[src/rtl/k16_io_input_filter.sv]
// Debounce and edge-capture filter for the two 16-bit K16 scanner input words, with a small
// CPU register port and level interrupt. Optional build macro: K16_IO_FALL_EDGE_EN.
module k16_io_input_filter #(
  parameter int unsigned SAMPLE_DIV = 256
) (
  input  logic        clk,
  input  logic        reset,
  input  logic [2:0]  select,
  input  logic [15:0] cpuInput0,
  input  logic [15:0] cpuInput1,
  input  logic [2:0]  addr,
  input  logic        wr,
  input  logic [15:0] wdata,
  output logic [15:0] rdata,
  output logic        irq
);

  localparam logic [15:0] CntMax = 16'(SAMPLE_DIV - 1);

  logic [15:0] frame_cnt_q, frame_cnt_d;
  logic        frame_tick, sample_tick;

  logic [31:0] raw, agree;
  logic [31:0] h0_q, h0_d, h1_q, h1_d;
  logic [31:0] stable_q, stable_d;
  logic [31:0] edge_set, pend_clr;
  logic [31:0] pend_q, pend_d;
  logic [31:0] mask_q, mask_d;
  logic [15:0] rdata_q, rdata_d;
  logic        irq_q, irq_d;

  assign frame_tick  = (select == 3'd0);
  assign sample_tick = frame_tick && (frame_cnt_q == CntMax);

  always_comb begin
    frame_cnt_d = frame_cnt_q;
    if (frame_tick) begin
      frame_cnt_d = sample_tick ? 16'd0 : frame_cnt_q + 16'd1;
    end
  end

  assign raw = {cpuInput1, cpuInput0};

  // A bit is accepted only when the new sample matches both history samples.
  assign agree = ~(raw ^ h0_q) & ~(raw ^ h1_q);

  always_comb begin
    stable_d = stable_q;
    h0_d     = h0_q;
    h1_d     = h1_q;
    if (sample_tick) begin
      stable_d = (agree & raw) | (~agree & stable_q);
      h1_d     = h0_q;
      h0_d     = raw;
    end
  end

`ifdef K16_IO_FALL_EDGE_EN
  assign edge_set = stable_d ^ stable_q;
`else
  assign edge_set = stable_d & ~stable_q;
`endif

  always_comb begin
    pend_clr = '0;
    mask_d   = mask_q;
    if (wr) begin
      case (addr)
        3'd2:    pend_clr[15:0]  = wdata;
        3'd3:    pend_clr[31:16] = wdata;
        3'd4:    mask_d[15:0]    = wdata;
        3'd5:    mask_d[31:16]   = wdata;
        default: ;
      endcase
    end
  end

  // Set has priority over a same-cycle write-1-to-clear.
  assign pend_d = (pend_q & ~pend_clr) | edge_set;

  // Reads sample pre-write, pre-update state.
  always_comb begin
    case (addr)
      3'd0:    rdata_d = stable_q[15:0];
      3'd1:    rdata_d = stable_q[31:16];
      3'd2:    rdata_d = pend_q[15:0];
      3'd3:    rdata_d = pend_q[31:16];
      3'd4:    rdata_d = mask_q[15:0];
      3'd5:    rdata_d = mask_q[31:16];
      default: rdata_d = 16'd0;
    endcase
  end

  assign irq_d = |(pend_q & mask_q);

  always_ff @(posedge clk) begin
    if (reset) begin
      frame_cnt_q <= '0;
      h0_q        <= '0;
      h1_q        <= '0;
      stable_q    <= '0;
      pend_q      <= '0;
      mask_q      <= '0;
      rdata_q     <= '0;
      irq_q       <= 1'b0;
    end else begin
      frame_cnt_q <= frame_cnt_d;
      h0_q        <= h0_d;
      h1_q        <= h1_d;
      stable_q    <= stable_d;
      pend_q      <= pend_d;
      mask_q      <= mask_d;
      rdata_q     <= rdata_d;
      irq_q       <= irq_d;
    end
  end

  assign rdata = rdata_q;
  assign irq   = irq_q;

endmodule
[config.mk]
export PLATFORM = ihp-sg13g2
export DESIGN_NAME = k16_io_input_filter
export DESIGN_NICKNAME = d
export VERILOG_FILES = /design/src/rtl/k16_io_input_filter.sv
export SDC_FILE = /design/constraint.sdc
export NUM_CORES = 1
export LEC_CHECK = 0
export BUFFER_PORTS_ARGS = -buffer_cell sg13g2_buf_2
export CORE_MARGIN = 20
export CORE_UTILIZATION = 45
export CTS_BUF_LIST = sg13g2_buf_4 sg13g2_buf_8
export CTS_CLUSTER_SIZE = 6
export DETAILED_ROUTE_END_ITERATION = 8
export PLACE_DENSITY = 0.7
export SYNTH_ARGS = -nofsm -noshare
export SYNTH_HDL_FRONTEND = slang
export SYNTH_SLANG_ARGS = --single-unit
export TNS_END_PERCENT = 1
[constraint.sdc]
create_clock -name clk -period 1.7 [get_ports clk]
set_input_delay 0.255 -clock clk [delete_from_list [all_inputs] [get_ports clk]]
set_output_delay 0.255 -clock clk [all_outputs]
set_load 0.01 [all_outputs]
==> metrics list, run 1 <==
- Outcome: complete, but fails checks
* Violations in the final reports: max-fanout violations
- In the final layout, the share of cells above drive strength 1 is 0.110.
* Cell count of the worst reg-to-reg path: 8
- STA puts the critical path data arrival time at 1.67 ns.
- After detailed routing, the average wire length per cell comes to 26.6 microns.
- Final estimated routing congestion in global placement: between 0.5 and 0.6
* Number of violations of the max-capacitance limit: 0
- Number of antenna violations at the first check in global routing: 0
- Actual slew at the worst max-slew pin: around 0.26 ns
* Cells after synthesis: about 1000
- The HPWL after detailed placement is approximately 30000 microns.
* Crit path top cell by count: sg13g2_buf_1
* Area of the multi-input gates: between 7000 and 8000 sq um
- The share of total power dissipated in the clock network is 0.343.
- Post-route fraction of the period consumed by the critical path: 0.877
- ANT nets after route: 0
- Gates resized during post-CTS repair numbered 0.
* I/O pin count: between 70 and 80
* Flop2flop setup slack: 0.21 ns
- Power spent charging and discharging nets: approximately 1.5 mW
- Setup Total Neg Slack: 0 ns
* Worst hold path type: in -> reg
- Number of distinct library cells after synthesis: 29
- Number of pins exceeding their max-slew limit in the final report: 0
* Top fanout value on the critical path: 8
* Rows: a little over 50
* Fill cell total of the finished layout: roughly 2200
* Switch share: 0.152
- Delay contributed by the slowest stage of the critical path: 0.20 ns
- Worst setup EP type: flip-flop
* Post-synthesis register bit count: just under 200
- Vias in the first global route: a little over 8000
- Final cell area excluding filler cells: around 21000 sq um
* Mean instance size in the synthesized netlist: roughly 17 sq um
* Setup repair after global routing missed its margin: no
* Number of buffers inserted by hold repair at cts: 0
* Number of nets in the finished design: between 1000 and 1500
- During tapcell insertion the tool placed 0 well taps.
- In this run the power density over the cells is about 470 nW/um^2.
* Sum of overflow across all layers after global routing: 0
* Relative slew margins: 0.896
* Drc violations: 0
- Hold Worst Slack: between 0.1 and 0.15 ns
- Core box area: 37800 sq um
- Fin crit period: ~1.5 ns
* Area of the mapped netlist: 17400 sq um
- Along the worst hold path, the cell count comes to 3.
- Later-pin clock latency in the skew report: ~0.31 ns
* Instance area at placement: roughly 20000 sq um
- Part of the total power dissipated in sequential elements: 0.623
- Full die area: 56100 sq um
* Max-fanout violation count: 1
- The first global-routing pass estimated between 50000 and 60000 microns of wire.
- Setup violations remaining at the end of the flow were counted as 0.
- The count of buffers added on input and output ports is 73.
- The routed layout has approximately 8000 vias.
- The internal power of the cells totals around 8.4 mW.
* Final routed wirelength across all metal layers: 36700 microns
- The repair_antennas step left the layout with diodes totalling 0.
* Chip width: approximately 240 microns
- After clock tree synthesis, the clock-pin slew on the worst setup and hold paths is ~0.030 ns.
* Die Y-Extent: 237 microns
- Derived from the worst setup path, the maximum achievable clock frequency is between 600 and 700 MHz.
- Worst path cell trace: nor4_1, nand2_1, buf_1, or3_1, buf_8, buf_1, o21ai_1, a21oi_1
- In the routed layout, each cell is associated on average with a via count of 5.95.
* Skew final: 0.00447 ns
* CTS Root Cell: sg13g2_buf_8
* CTS sink cnt: roughly 190
* Initial cell density of the core: 0.461
* Final Core Density: 0.554
- Htree depth: 5
- STA classifies the critical path startpoint as a flip-flop.
- Number of buffers on the longest clock path: 3
* Overall fraction of global-route tracks in use: 0.0875
- Total placed cells including tap cells: about 1300
- Of the total power, combinational logic draws 0.034.
- Summed over all cells, the static leakage comes to around 1100 nW.
- The slowest stage of the critical path is the sg13g2_dfrbpq_1 cell.
- TritonCTS Buffers: between 40 and 50
* Number of non-filler instances in the completed layout: between 1000 and 1500
- Entering global routing, the biggest net connects 17 pins.
- The critical path is of the reg -> reg type.
- For this run, the number of Yosys warnings is 1.
- The area growth from synthesis to layout is 20.1%.
* Detailed router's first-iteration violation count: ~560
- Worst voltage drop across the vdd grid: slightly above 10000 uV
- Detailed Routing Iterations Pass 1: 6
- CP required: approximately 1.9 ns
- The number of hold violations in the final report was 0.
* Sequential cell area: 9450 sq um
* Post-CTS Setup Repair Bufs: 0
- Clock tree from TritonCTS: done
- Portion of the post-synthesis area used by sequential elements: 0.542
routing by layer:
metal | wire (microns) | track usage
Metal2 | 18800 | 0.212
Metal4 | 1440 | 0.00125
Metal3 | 16500 | 0.143
Metal5 | 10 | 0
registers in the layout (all words and copies together) (netlist names):
register and flops:
frame_cnt_q 16, h0_q 32, h1_q 32, irq 1, mask_q 32, pend_q 32, rdata 16, stable_q 32
placed cells by master (no fill, tap or decap), types with 10 or more instances in the layout:
cell / n
sg13g2_mux2_1: 22
sg13g2_inv_1: 23
sg13g2_nand4_1: 59
sg13g2_or2_1: 20
sg13g2_or3_1: 26
sg13g2_mux4_1: 11
sg13g2_o21ai_1: 71
sg13g2_nand2_1: 204
sg13g2_buf_8: 54
sg13g2_buf_1: 97
sg13g2_a22oi_1: 37
sg13g2_dfrbpq_1: 193
sg13g2_tiehi: 193
sg13g2_nor4_1: 10
sg13g2_a21oi_1: 165
sg13g2_buf_2: 91
sg13g2_nor2_1: 33
sg13g2_nor2b_1: 27
critical path: cells and delay by family, from the launching register on:
kind	cells	cell delay [ns]
simple gates	3	0.52
flops	1	0.20
buf+inv	3	0.43
compound gates	2	0.22
metrics by stage:
stage	power (mW)	worst slack (ns)
after floorplan	6.42	0.370
after global placement	6.56	0.180
after detailed placement	6.56	0.139
after CTS	9.93	0.199
after global routing	10.2	0.0733
final	9.92	0.209
worst paths after layout:
kind | from | end
setup / recovery | frame_cnt_q[11] | stable_q[20]
hold / removal | cpuInput0[0] | h0_q[0]
setup reg to reg | frame_cnt_q[11] | stable_q[20]
hold reg to reg | h1_q[31] | stable_q[31]
synth_stat cells:
master | number | area, sq um
sg13g2_o21ai_1 | 71 | 644
sg13g2_xor2_1 | 7 | 102
sg13g2_nand4_1 | 59 | 642
sg13g2_nand3b_1 | 8 | 102
sg13g2_a22oi_1 | 37 | 401
sg13g2_dfrbpq_1 | 193 | 9450
sg13g2_a21oi_1 | 165 | 1500
sg13g2_buf_2 | 17 | 154
sg13g2_nor2b_1 | 27 | 245
sg13g2_and4_1 | 2 | 29.0
sg13g2_xnor2_1 | 8 | 116
sg13g2_buf_8 | 12 | 283
sg13g2_tiehi | 1 | 7.26
sg13g2_and3_1 | 2 | 25.4
sg13g2_nor3_1 | 3 | 27.2
sg13g2_or2_1 | 20 | 181
sg13g2_mux4_1 | 11 | 419
sg13g2_nor4_1 | 10 | 109
sg13g2_nor3_2 | 2 | 32.7
sg13g2_buf_1 | 40 | 290
sg13g2_nand3_1 | 7 | 63.5
sg13g2_nor2_1 | 33 | 240
sg13g2_buf_4 | 2 | 29.0
sg13g2_nand2_1 | 204 | 1480
sg13g2_nor2b_2 | 1 | 12.7
sg13g2_or3_1 | 26 | 330
sg13g2_mux2_1 | 22 | 399
sg13g2_and2_1 | 1 | 9.07
sg13g2_inv_1 | 22 | 120
power by group through the flow:
stage / sequential [mW] / combinational (mW) / clock [mW]
2_1_floorplan: 6.23 / 0.193 / 0
3_3_place_gp: 6.24 / 0.319 / 0
3_5_place_dp: 6.24 / 0.322 / 0
4_1_cts: 6.18 / 0.323 / 3.43
5_1_grt: 6.18 / 0.367 / 3.62
6_report: 6.18 / 0.333 / 3.40
kinds of logic (layout without fill, tap and decap cells):
logic type | Yosys count | in the layout | synth area share
multiplexers | 33 | 33 | 0.0469
AND/OR/NAND/NOR | 405 | 405 | 0.202
flip-flops | 193 | 193 | 0.542
other | 1 | 193 | 0.000416
XOR/XNOR | 15 | 15 | 0.0125
buffers and inverters | 93 | 269 | 0.0502
AO/OA/AOI/OAI | 273 | 273 | 0.146
final cells by class:
| cell class | instances | share of cell area |
|---|---|---|
| Sequential cell | 193 | 0.451 |
| Tie cell | 193 | 0.0669 |
| Timing Repair Buffer | 197 | 0.0814 |
| Clock buffer | 49 | 0.0552 |
| Multi-Input combinational cell | 726 | 0.339 |
| Inverter | 22 | 0.00572 |
| Clock inverter | 1 | 0.000260 |
Note: power is estimated with default switching activity, not from simulation.
==> run 2, diff against run 1 <==
--- a/config.mk
+++ b/config.mk
@@ -11,6 +11,7 @@
 export CTS_BUF_LIST = sg13g2_buf_4 sg13g2_buf_8
 export CTS_CLUSTER_SIZE = 6
 export DETAILED_ROUTE_END_ITERATION = 8
+export HOLD_SLACK_MARGIN = 0.15
 export PLACE_DENSITY = 0.7
 export SYNTH_ARGS = -nofsm -noshare
 export SYNTH_HDL_FRONTEND = slang
==> constraint.sdc (replaced) <==
create_clock -name clk -period 1.7 [get_ports clk]
set_input_delay 0.085 -clock clk [delete_from_list [all_inputs] [get_ports clk]]
set_output_delay 0.085 -clock clk [all_outputs]
set_load 0.01 [all_outputs]
==> run 2 against run 1 <==
  * The flow still finishes with violations (max-fanout violations)
  * Setup slack got worse by 0.13 ns
  * Clock-buffer cell count unchanged
  * First-iteration DRC count decreased by 16%
  * Highest routed layer is now Metal4
  * Clock power about the same
  * Wire length decreased by 0.72%
  * Total power increased by 0.40%
  * Final area increased by 3.7%
  * Sequential share of layout area decreased by 1.6 points
  * Critical path depth increased by 1
  * Register-to-register slack improved by 0.02 ns
  * Non-clock buffer count increased by 41
  * Sequential power about the same
==> metrics list, run 2 (synthesis gave the netlist of run 1 again) <==
* Outcome: complete, but fails checks (unchanged)
* Violations in the final reports: max-fanout violations (unchanged)
- Skew final: 0.0113 ns (was 0.00447 ns)
- Relative slew margins: 0.883 (was 0.896)
- Vias after detailed routing: 8343 (was 8219)
* Worst path cell trace: dlygate4sd3_1, buf_2, nor3_2, dlygate4sd3_1, buf_1, and4_2, nand4_1, or2_1, mux2_1 (was nor4_1, nand2_1, buf_1, or3_1, buf_8, buf_1, o21ai_1, a21oi_1)
* Post-route fraction of the period consumed by the critical path: 0.954 (was 0.877)
- The critical hold path startpoint is addr[0] (was cpuInput0[0]).
* Number of non-filler instances in the completed layout: 1422 (was 1381)
- Wire length of the first global-routing pass: 56700 microns (was 56500 microns)
* TritonCTS Buffers: 49 (unchanged)
- The I/O pin total came to 74 (unchanged).
- Endpoint with the worst hold slack: rdata[8] (was h0_q[0])
- Crit path kind: in -> reg (was reg -> reg)
- Post-CTS Setup Repair Bufs: 0 (unchanged)
* Fin crit period: 1.62 ns (was 1.49 ns)
- Final routed wirelength across all metal layers: 36400 microns (was 36700 microns)
- Rows: 51 (unchanged)
- The worst flop-to-flop path endpoint is pend_q[18] (was stable_q[20]).
- The largest driver fanout on the critical path was 7 (was 8).
- The number of sinks on the clock net is 193 (unchanged).
- Metal3 Routed Length: 16100 microns (was 16500 microns)
* Number of hold violations in the final report: 0 (unchanged)
* Worst hold path type: in -> reg (unchanged)
- Crit path top cell by count: sg13g2_dlygate4sd3_1 (was sg13g2_buf_1)
- The worst-case register-to-register setup slack is 0.23 ns (was 0.21 ns).
* Core box area: 37800 sq um (unchanged)
- Power spent charging and discharging nets: 1.49 mW (was 1.51 mW)
- The total global routing overflow is 0 (unchanged).
- The clock tree buffer depth came to 3 (unchanged).
- The number of port buffers is 73 (unchanged).
* CTS Root Cell: sg13g2_buf_8 (unchanged)
- Total placed cells including tap cells: 1319 (was 1331)
- Max Clock Freq: 617 MHz (was 671 MHz)
- The Metal2 layer wirelength in the final routing is 19100 microns (was 18800 microns).
- The number of violations of the max-capacitance limit is 0 (unchanged).
- The final worst hold slack came to 0.193 ns (was 0.129 ns).
- Worst setup EP type: flip-flop (unchanged)
- The sort of element at the start of the critical path is an input pin (was flip-flop).
- Vias in the first global route: 8412 (was 8268)
* Actual slew at the worst max-slew pin: 0.293 ns (was 0.262 ns)
* Switch share: 0.150 (was 0.152)
* Detailed router's first-iteration violation count: 468 (was 559)
- The final worst setup slack came to 0.0784 ns (was 0.209 ns).
- The data arrival time at the worst-slack endpoint came to 1.81 ns (was 1.67 ns).
* Power Total: 9.96 mW (was 9.92 mW)
- The die extent in y was 237 microns (unchanged).
- ANT nets after route: 0 (unchanged)
* Number of nets in the finished design: 1480 (was 1439)
* Pwr per Cell Area: 458 nW/um^2 (was 473 nW/um^2)
* Length of routed Metal4 wiring: 1220 microns (was 1440 microns)
- The die extent in x was 237 microns (unchanged).
* Leading cell types in the layout, fill and taps excluded: sg13g2_nand2_1 (204), sg13g2_dfrbpq_1 (193), sg13g2_tiehi (193), sg13g2_a21oi_1 (165), sg13g2_buf_1 (88) (was sg13g2_nand2_1 (204), sg13g2_dfrbpq_1 (193), sg13g2_tiehi (193), sg13g2_a21oi_1 (165), sg13g2_buf_1 (97))
- The clock-pin slew reported for the worst setup and hold paths after clock tree synthesis was 0.03 ns (about the same).
- The initial antenna violation count came to 0 (unchanged).
- The first-pass iteration count of the detailed router was 4 (was 6).
- The final number of max-transition violations is 0 (unchanged).
* Final cell area excluding filler cells: 21700 sq um (was 21000 sq um)
- The clock latency reported for the late side of the worst-skew pair was 0.32 ns (was 0.31 ns).
- The worst setup slack before clock tree synthesis came to 0.239 ns (was 0.139 ns).
- Most common cell after layout, fill and taps aside: sg13g2_nand2_1 (unchanged)
* Setup repair after global routing missed its margin: no (unchanged)
* Final estimated routing congestion in global placement: 0.485 (was 0.501)
- Largest net degree at the start of global routing: 17 (unchanged)
- The share of post-route cells with drive strength above 1 is 0.105 (was 0.110).
- The launching point of the worst reg2reg path is frame_cnt_q[4] (was frame_cnt_q[11]).
- The highest metal layer with signal wires is Metal4 (was Metal5).
- Cell count of the worst reg-to-reg path: 8 (unchanged)
* Setup Total Neg Slack: 0 ns (unchanged)
- The share of total power in the clock network came to 0.338 (was 0.343).
- The number of max-fanout violations in the final report came to 1 (unchanged).
- Final Core Density: 0.574 (was 0.554)
- Portion of total power attributed to combinational logic: 0.041 (was 0.034)
* Delay contributed by the slowest stage of the critical path: 0.39 ns (was 0.20 ns)
- Overall fraction of global-route tracks in use: 0.0875 (about the same)
- The number of failing setup endpoints in the final timing report was 0 (unchanged).
* Drc violations: 0 (unchanged)
* CP max-delay cell: sg13g2_dlygate4sd3_1 (was sg13g2_dfrbpq_1)
- The internal power was 8.47 mW (was 8.40 mW).
- Instance area at placement: 19700 sq um (was 19800 sq um)
* Area added between synthesis and finish: 24.5% (was 20.1%)
* Htree depth: 5 (unchanged)
- The effective utilization at floorplan came to 0.461 (unchanged).
- Count of inserted antenna diode cells: 0 (unchanged)
- The number of cells on the worst hold path is 4 (was 3).
* Per-cell via count in the routed design: 5.87 (was 5.95)
- The static leakage power was 1110 nW (was 1130 nW).
* Worst voltage drop across the vdd grid: 5020 uV (was 10300 uV)
- Clock tree from TritonCTS: done (unchanged)
- Full die area: 56100 sq um (unchanged)
- The number of fillers in the final layout was 2054 (was 2165).
- Buf/Inv on CP: 4 (was 3)
- CP required: 1.89 ns (was 1.88 ns)
- The average wire length per cell after detail routing came to 25.6 microns (was 26.6 microns).
- Crit path max-delay family: buffers and inverters (was simple AND/OR/NAND/NOR gates)
- Tap cells: 0 (unchanged)
* Total half-perimeter wirelength after legalization and detailed placement: 28700 microns (was 29200 microns)
- The register share of total power was 0.621 (was 0.623).
-- run 2: changes by cell type in the layout (fill, tap and decap cells not counted), sizes merged --
cell,delta
dlygate4sd3,+53
buf,-12
-- run 2: power groups by stage --
stage	clock network, mW	registers (mW)	logic [mW]
3_3_place_gp	0	6.24	0.314
2_1_floorplan	0	6.23	0.193
5_1_grt	3.59	6.18	0.442
6_report	3.37	6.18	0.404
4_1_cts	3.41	6.18	0.393
3_5_place_dp	0	6.24	0.317
-- run 2: worst register-to-register path, stage delays in order, from the launching register on --
cell and delay (ns):
sg13g2_dfrbpq_1 0.22, sg13g2_nand4_1 0.12, sg13g2_or2_1 0.17, sg13g2_nor3_2 0.17, sg13g2_buf_8 0.14, sg13g2_buf_2 0.13
sg13g2_buf_1 0.15, sg13g2_nand4_1 0.15, sg13g2_a21oi_1 0.11
-- run 2: worst max-delay path by stage --
| stage | start | endpoint | slack [ns] | cells after the start |
|---|---|---|---|---|
| CTS | select[1] | frame_cnt_q[14] | 0.07 | 9 |
| floorplan | frame_cnt_q[8] | h0_q[2] | 0.50 | 8 |
| global placement | select[2] | pend_q[6] | 0.24 | 9 |
| detailed placement | select[2] | pend_q[18] | 0.24 | 9 |
| global route | select[1] | frame_cnt_q[14] | 0.004 | 9 |
| finish | select[1] | frame_cnt_q[14] | 0.08 | 9 |
-- run 2: what timing repair did --
| action | CTS | global route |
|---|---|---|
| gates resized for setup | 0 | 1 |
| setup endpoints to repair | 0 | 1 |
| hold endpoints to repair | 139 | 0 |
| hold buffers | 53 | 0 |
-- run 2: per-layer routing --
layer / GRT usage / up-vias
Metal5: 0 / -
Metal2: 0.216 / 3774
Metal3: 0.140 / 206
Metal1: - / 4363
Metal4: 0.00196 / 0
-- run 2: cell type report --
type	instances	area [sq um]	share of cell area
Clock buffer	49	1160	0.0532
Clock inverter	1	5.44	0.000251
Inverter	22	120	0.00551
Multi-Input combinational cell	726	7110	0.327
Sequential cell	193	9450	0.435
Tie cell	193	1400	0.0645
Timing Repair Buffer	238	2470	0.114
==> run 3, diff against run 2 <==
--- a/config.mk
+++ b/config.mk
@@ -6,7 +6,7 @@
 export NUM_CORES = 1
 export LEC_CHECK = 0
 export BUFFER_PORTS_ARGS = -buffer_cell sg13g2_buf_2
-export CORE_MARGIN = 20
+export CORE_MARGIN = 18
 export CORE_UTILIZATION = 45
 export CTS_BUF_LIST = sg13g2_buf_4 sg13g2_buf_8
 export CTS_CLUSTER_SIZE = 6
==> run 3 against run 2 <==
  * Critical path type unchanged
  * Sequential power barely moved
  * Non-clock buffer count shrank 4
  * Critical path depth did not move
  * Wire length rose by 0.36%
  * The run still ends with max-fanout violations unresolved
  * Via count increased by 0.26%
  * Utilization about the same
  * Global-route usage grew 0.16 points
  * Largest cell class unchanged
==> metrics list, run 3 (synthesis gave the netlist of run 1 again) <==
- The area of the die is 54200 sq um (was 56100 sq um).
- The Metal2 layer wirelength in the final routing came to 18300 microns (was 19100 microns).
* Relative slew margins: 0.867 (was 0.883)
* Most common cell after layout, fill and taps aside: sg13g2_nand2_1 (unchanged)
- Outcome: complete, but fails checks (unchanged).
- The number of routed nets with antenna violations is 0 (unchanged).
- The slew at the pin with the worst max-slew slack came to 0.334 ns (was 0.293 ns).
* Leading cell types in the layout, fill and taps excluded: sg13g2_nand2_1 (204), sg13g2_dfrbpq_1 (193), sg13g2_tiehi (193), sg13g2_a21oi_1 (165) (was sg13g2_nand2_1 (204), sg13g2_dfrbpq_1 (193), sg13g2_tiehi (193), sg13g2_a21oi_1 (165), sg13g2_buf_1 (88))
- I/O pin count: 74 (unchanged)
* Core box area: 37800 sq um (unchanged)
- Setup Total Neg Slack: 0 ns (unchanged)
* Setup repair after global routing missed its margin: no (unchanged)
* Tap cells: 0 (unchanged)
- Overall fraction of global-route tracks in use: 0.0891 (was 0.0875)
- The master cell of the clock root buffer is sg13g2_buf_8 (unchanged).
* Average wire per cell in the routed design: 25.8 microns (was 25.6 microns)
- Later-pin clock latency in the skew report: 0.31 ns (was 0.32 ns)
* Largest net degree at the start of global routing: 17 (unchanged)
- The static leakage power was 1110 nW (about the same).
- Port Buffer Count: 73 (unchanged)
- The data arrival time at the worst-slack endpoint was 1.82 ns (was 1.81 ns).
* Post-CTS Setup Repair Bufs: 0 (unchanged)
- Ratio of cells with drive above 1 in the final layout: 0.105 (about the same)
* Vias after detailed routing: 8365 (was 8343)
* Nature of the critical path startpoint: input pin (unchanged)
- The period utilization is 0.958 (was 0.954).
* Chip width: 233 microns (was 237 microns)
- The maximum level of the CTS H-tree is 5 (unchanged).
* Rows: 51 (unchanged)
- The global-route Metal4 utilization is 0.00691 (was 0.00196).
- The number of hold violations in the final report is 0 (unchanged).
- The global-route wire length before repair came to 57000 microns (was 56700 microns).
- Gr busiest metal: Metal2 (unchanged)
- The number of max-fanout violations in the final report came to 1 (unchanged).
- TritonCTS Buffers: 49 (unchanged)
- The depth of the worst register-to-register path came to 9 (was 8).
* Initial cell density of the core: 0.461 (unchanged)
- The initial antenna violation count was 0 (unchanged).
- Fin crit period: 1.63 ns (was 1.62 ns)
- Clock-pin slew reported for the worst setup and hold paths after clock tree synthesis: 0.03 ns (about the same)
* Drc violations: 0 (unchanged)
* Final Setup Violations: 0 (unchanged)
* Crit path setup slack, layout: 0.0714 ns (was 0.0784 ns)
* Violations in the final reports: max-fanout violations (unchanged)
- Skew final: 0.00842 ns (was 0.0113 ns)
- GR Metal2 Demand/Resource: 0.210 (was 0.216)
* Top fanout value on the critical path: 7 (unchanged)
- The first-pass iteration count of the detailed router came to 5 (was 4).
- The clock tree buffer depth came to 3 (unchanged).
- Final routed wirelength across all metal layers: 36500 microns (was 36400 microns)
* Count of inserted antenna diode cells: 0 (unchanged)
- Sum of overflow across all layers after global routing: 0 (unchanged)
- The total half-perimeter wirelength after legalization and detailed placement is 28900 microns (was 28700 microns).
- Setup slack at placement: 0.258 ns (was 0.239 ns)
* CTS sink cnt: 193 (unchanged)
* Worst hold path type: in -> reg (unchanged)
- Die Y-Extent: 233 microns (was 237 microns)
- Fill cell total of the finished layout: 2080 (was 2054)
- Per-cell via count in the routed design: 5.90 (was 5.87)
- Cell depth of the worst hold path: 7 (was 4)
- Power Total: 9.96 mW (about the same)
- Number of nets in the finished design: 1476 (was 1480)
* Final estimated routing congestion in global placement: 0.503 (was 0.485)
- The Metal3 capacity usage during global routing is 0.147 (was 0.140).
* Length of routed Metal4 wiring: 1520 microns (was 1220 microns)
* Crit path kind: in -> reg (unchanged)
- The number of violations of the max-capacitance limit was 0 (unchanged).
- The starting DRC count in detailed routing was 520 (was 468).
* Vias in the first global route: 8540 (was 8412)
- The areal power density over the cells came to 459 nW/um^2 (was 458 nW/um^2).
* Max Clock Freq: 614 MHz (was 617 MHz)
- Number of pins exceeding their max-slew limit in the final report: 0 (unchanged)
- CP required: 1.89 ns (about the same)
- Area added between synthesis and finish: 24.5% (about the same)
* Clock tree from TritonCTS: done (unchanged)
- The worst-case vdd ir drop was 10800 uV (was 5020 uV).
- Worst setup EP type: flip-flop (unchanged)
- Metal3 Routed Length: 16700 microns (was 16100 microns)
[run 3: changes by cell type in the layout (fill, tap and decap cells not counted)]
| cell | change |
|---|---|
| sg13g2_buf_8 | +2 |
| sg13g2_buf_4 | -1 |
| sg13g2_buf_2 | -2 |
| sg13g2_buf_1 | -3 |
[run 3: path summary, 6_finish.rpt]
kind                                startpoint               to  slack, ns
worst max-delay path                 select[1]  frame_cnt_q[14]       0.07
worst min-delay path                 select[0]   frame_cnt_q[9]       0.24
worst max register to register  frame_cnt_q[8]          h0_q[7]       0.26
worst min register to register         h1_q[5]          h1_q[5]       0.31
[run 3: layout make-up]
class / instances / area (sq um) / share of cell area
inverters: 22 / 120 / 0.00551
flip-flops and latches: 193 / 9450 / 0.435
clock inverters: 1 / 5.44 / 0.000251
multi-input cells: 726 / 7110 / 0.327
tie cells: 193 / 1400 / 0.0645
clock buffers: 49 / 1160 / 0.0532
repair buffers: 234 / 2470 / 0.114
[run 3: stage by stage]
stage	utilization	std cells	area [sq um]	hold slack, ns
4_1_cts	0.574	1418	21700	0.219
2_1_floorplan	-	1205	18800	0.191
3_5_place_dp	0.520	1315	19700	0.278
5_1_grt	0.574	1418	21700	0.250
3_3_place_gp	0.520	1315	19700	0.272
6_report	0.574	1418	21700	0.236
[run 3: metal layers]
metal   up-vias  part of all wire
Metal1     4361                 -
Metal2     3799              0.50
Metal3      203              0.46
Metal4        2             0.042
Metal5        -           0.00055
[run 3: where the power goes]
part | total (mW) | switching [mW] | internal, mW
Combinational | 0.406 | 0.221 | 0.185
Sequential | 6.18 | 0.0112 | 6.17
Clock | 3.37 | 1.26 | 2.11
Total | 9.96 | 1.49 | 8.47
[run 3: critical path: stages]
cell	delay, ns
sg13g2_dlygate4sd3_1	0.36
sg13g2_buf_2	0.08
sg13g2_nor3_2	0.09
sg13g2_dlygate4sd3_1	0.39
sg13g2_buf_1	0.12
sg13g2_and4_2	0.25
sg13g2_nand4_1	0.16
sg13g2_or2_1	0.14
sg13g2_mux2_1	0.13
[run 3: what timing repair did]
item,4_1_cts,5_1_grt
gates resized for setup,0,1
hold buffers,53,0
endpoints found under the setup margin,0,1
endpoints found under the hold margin,132,0
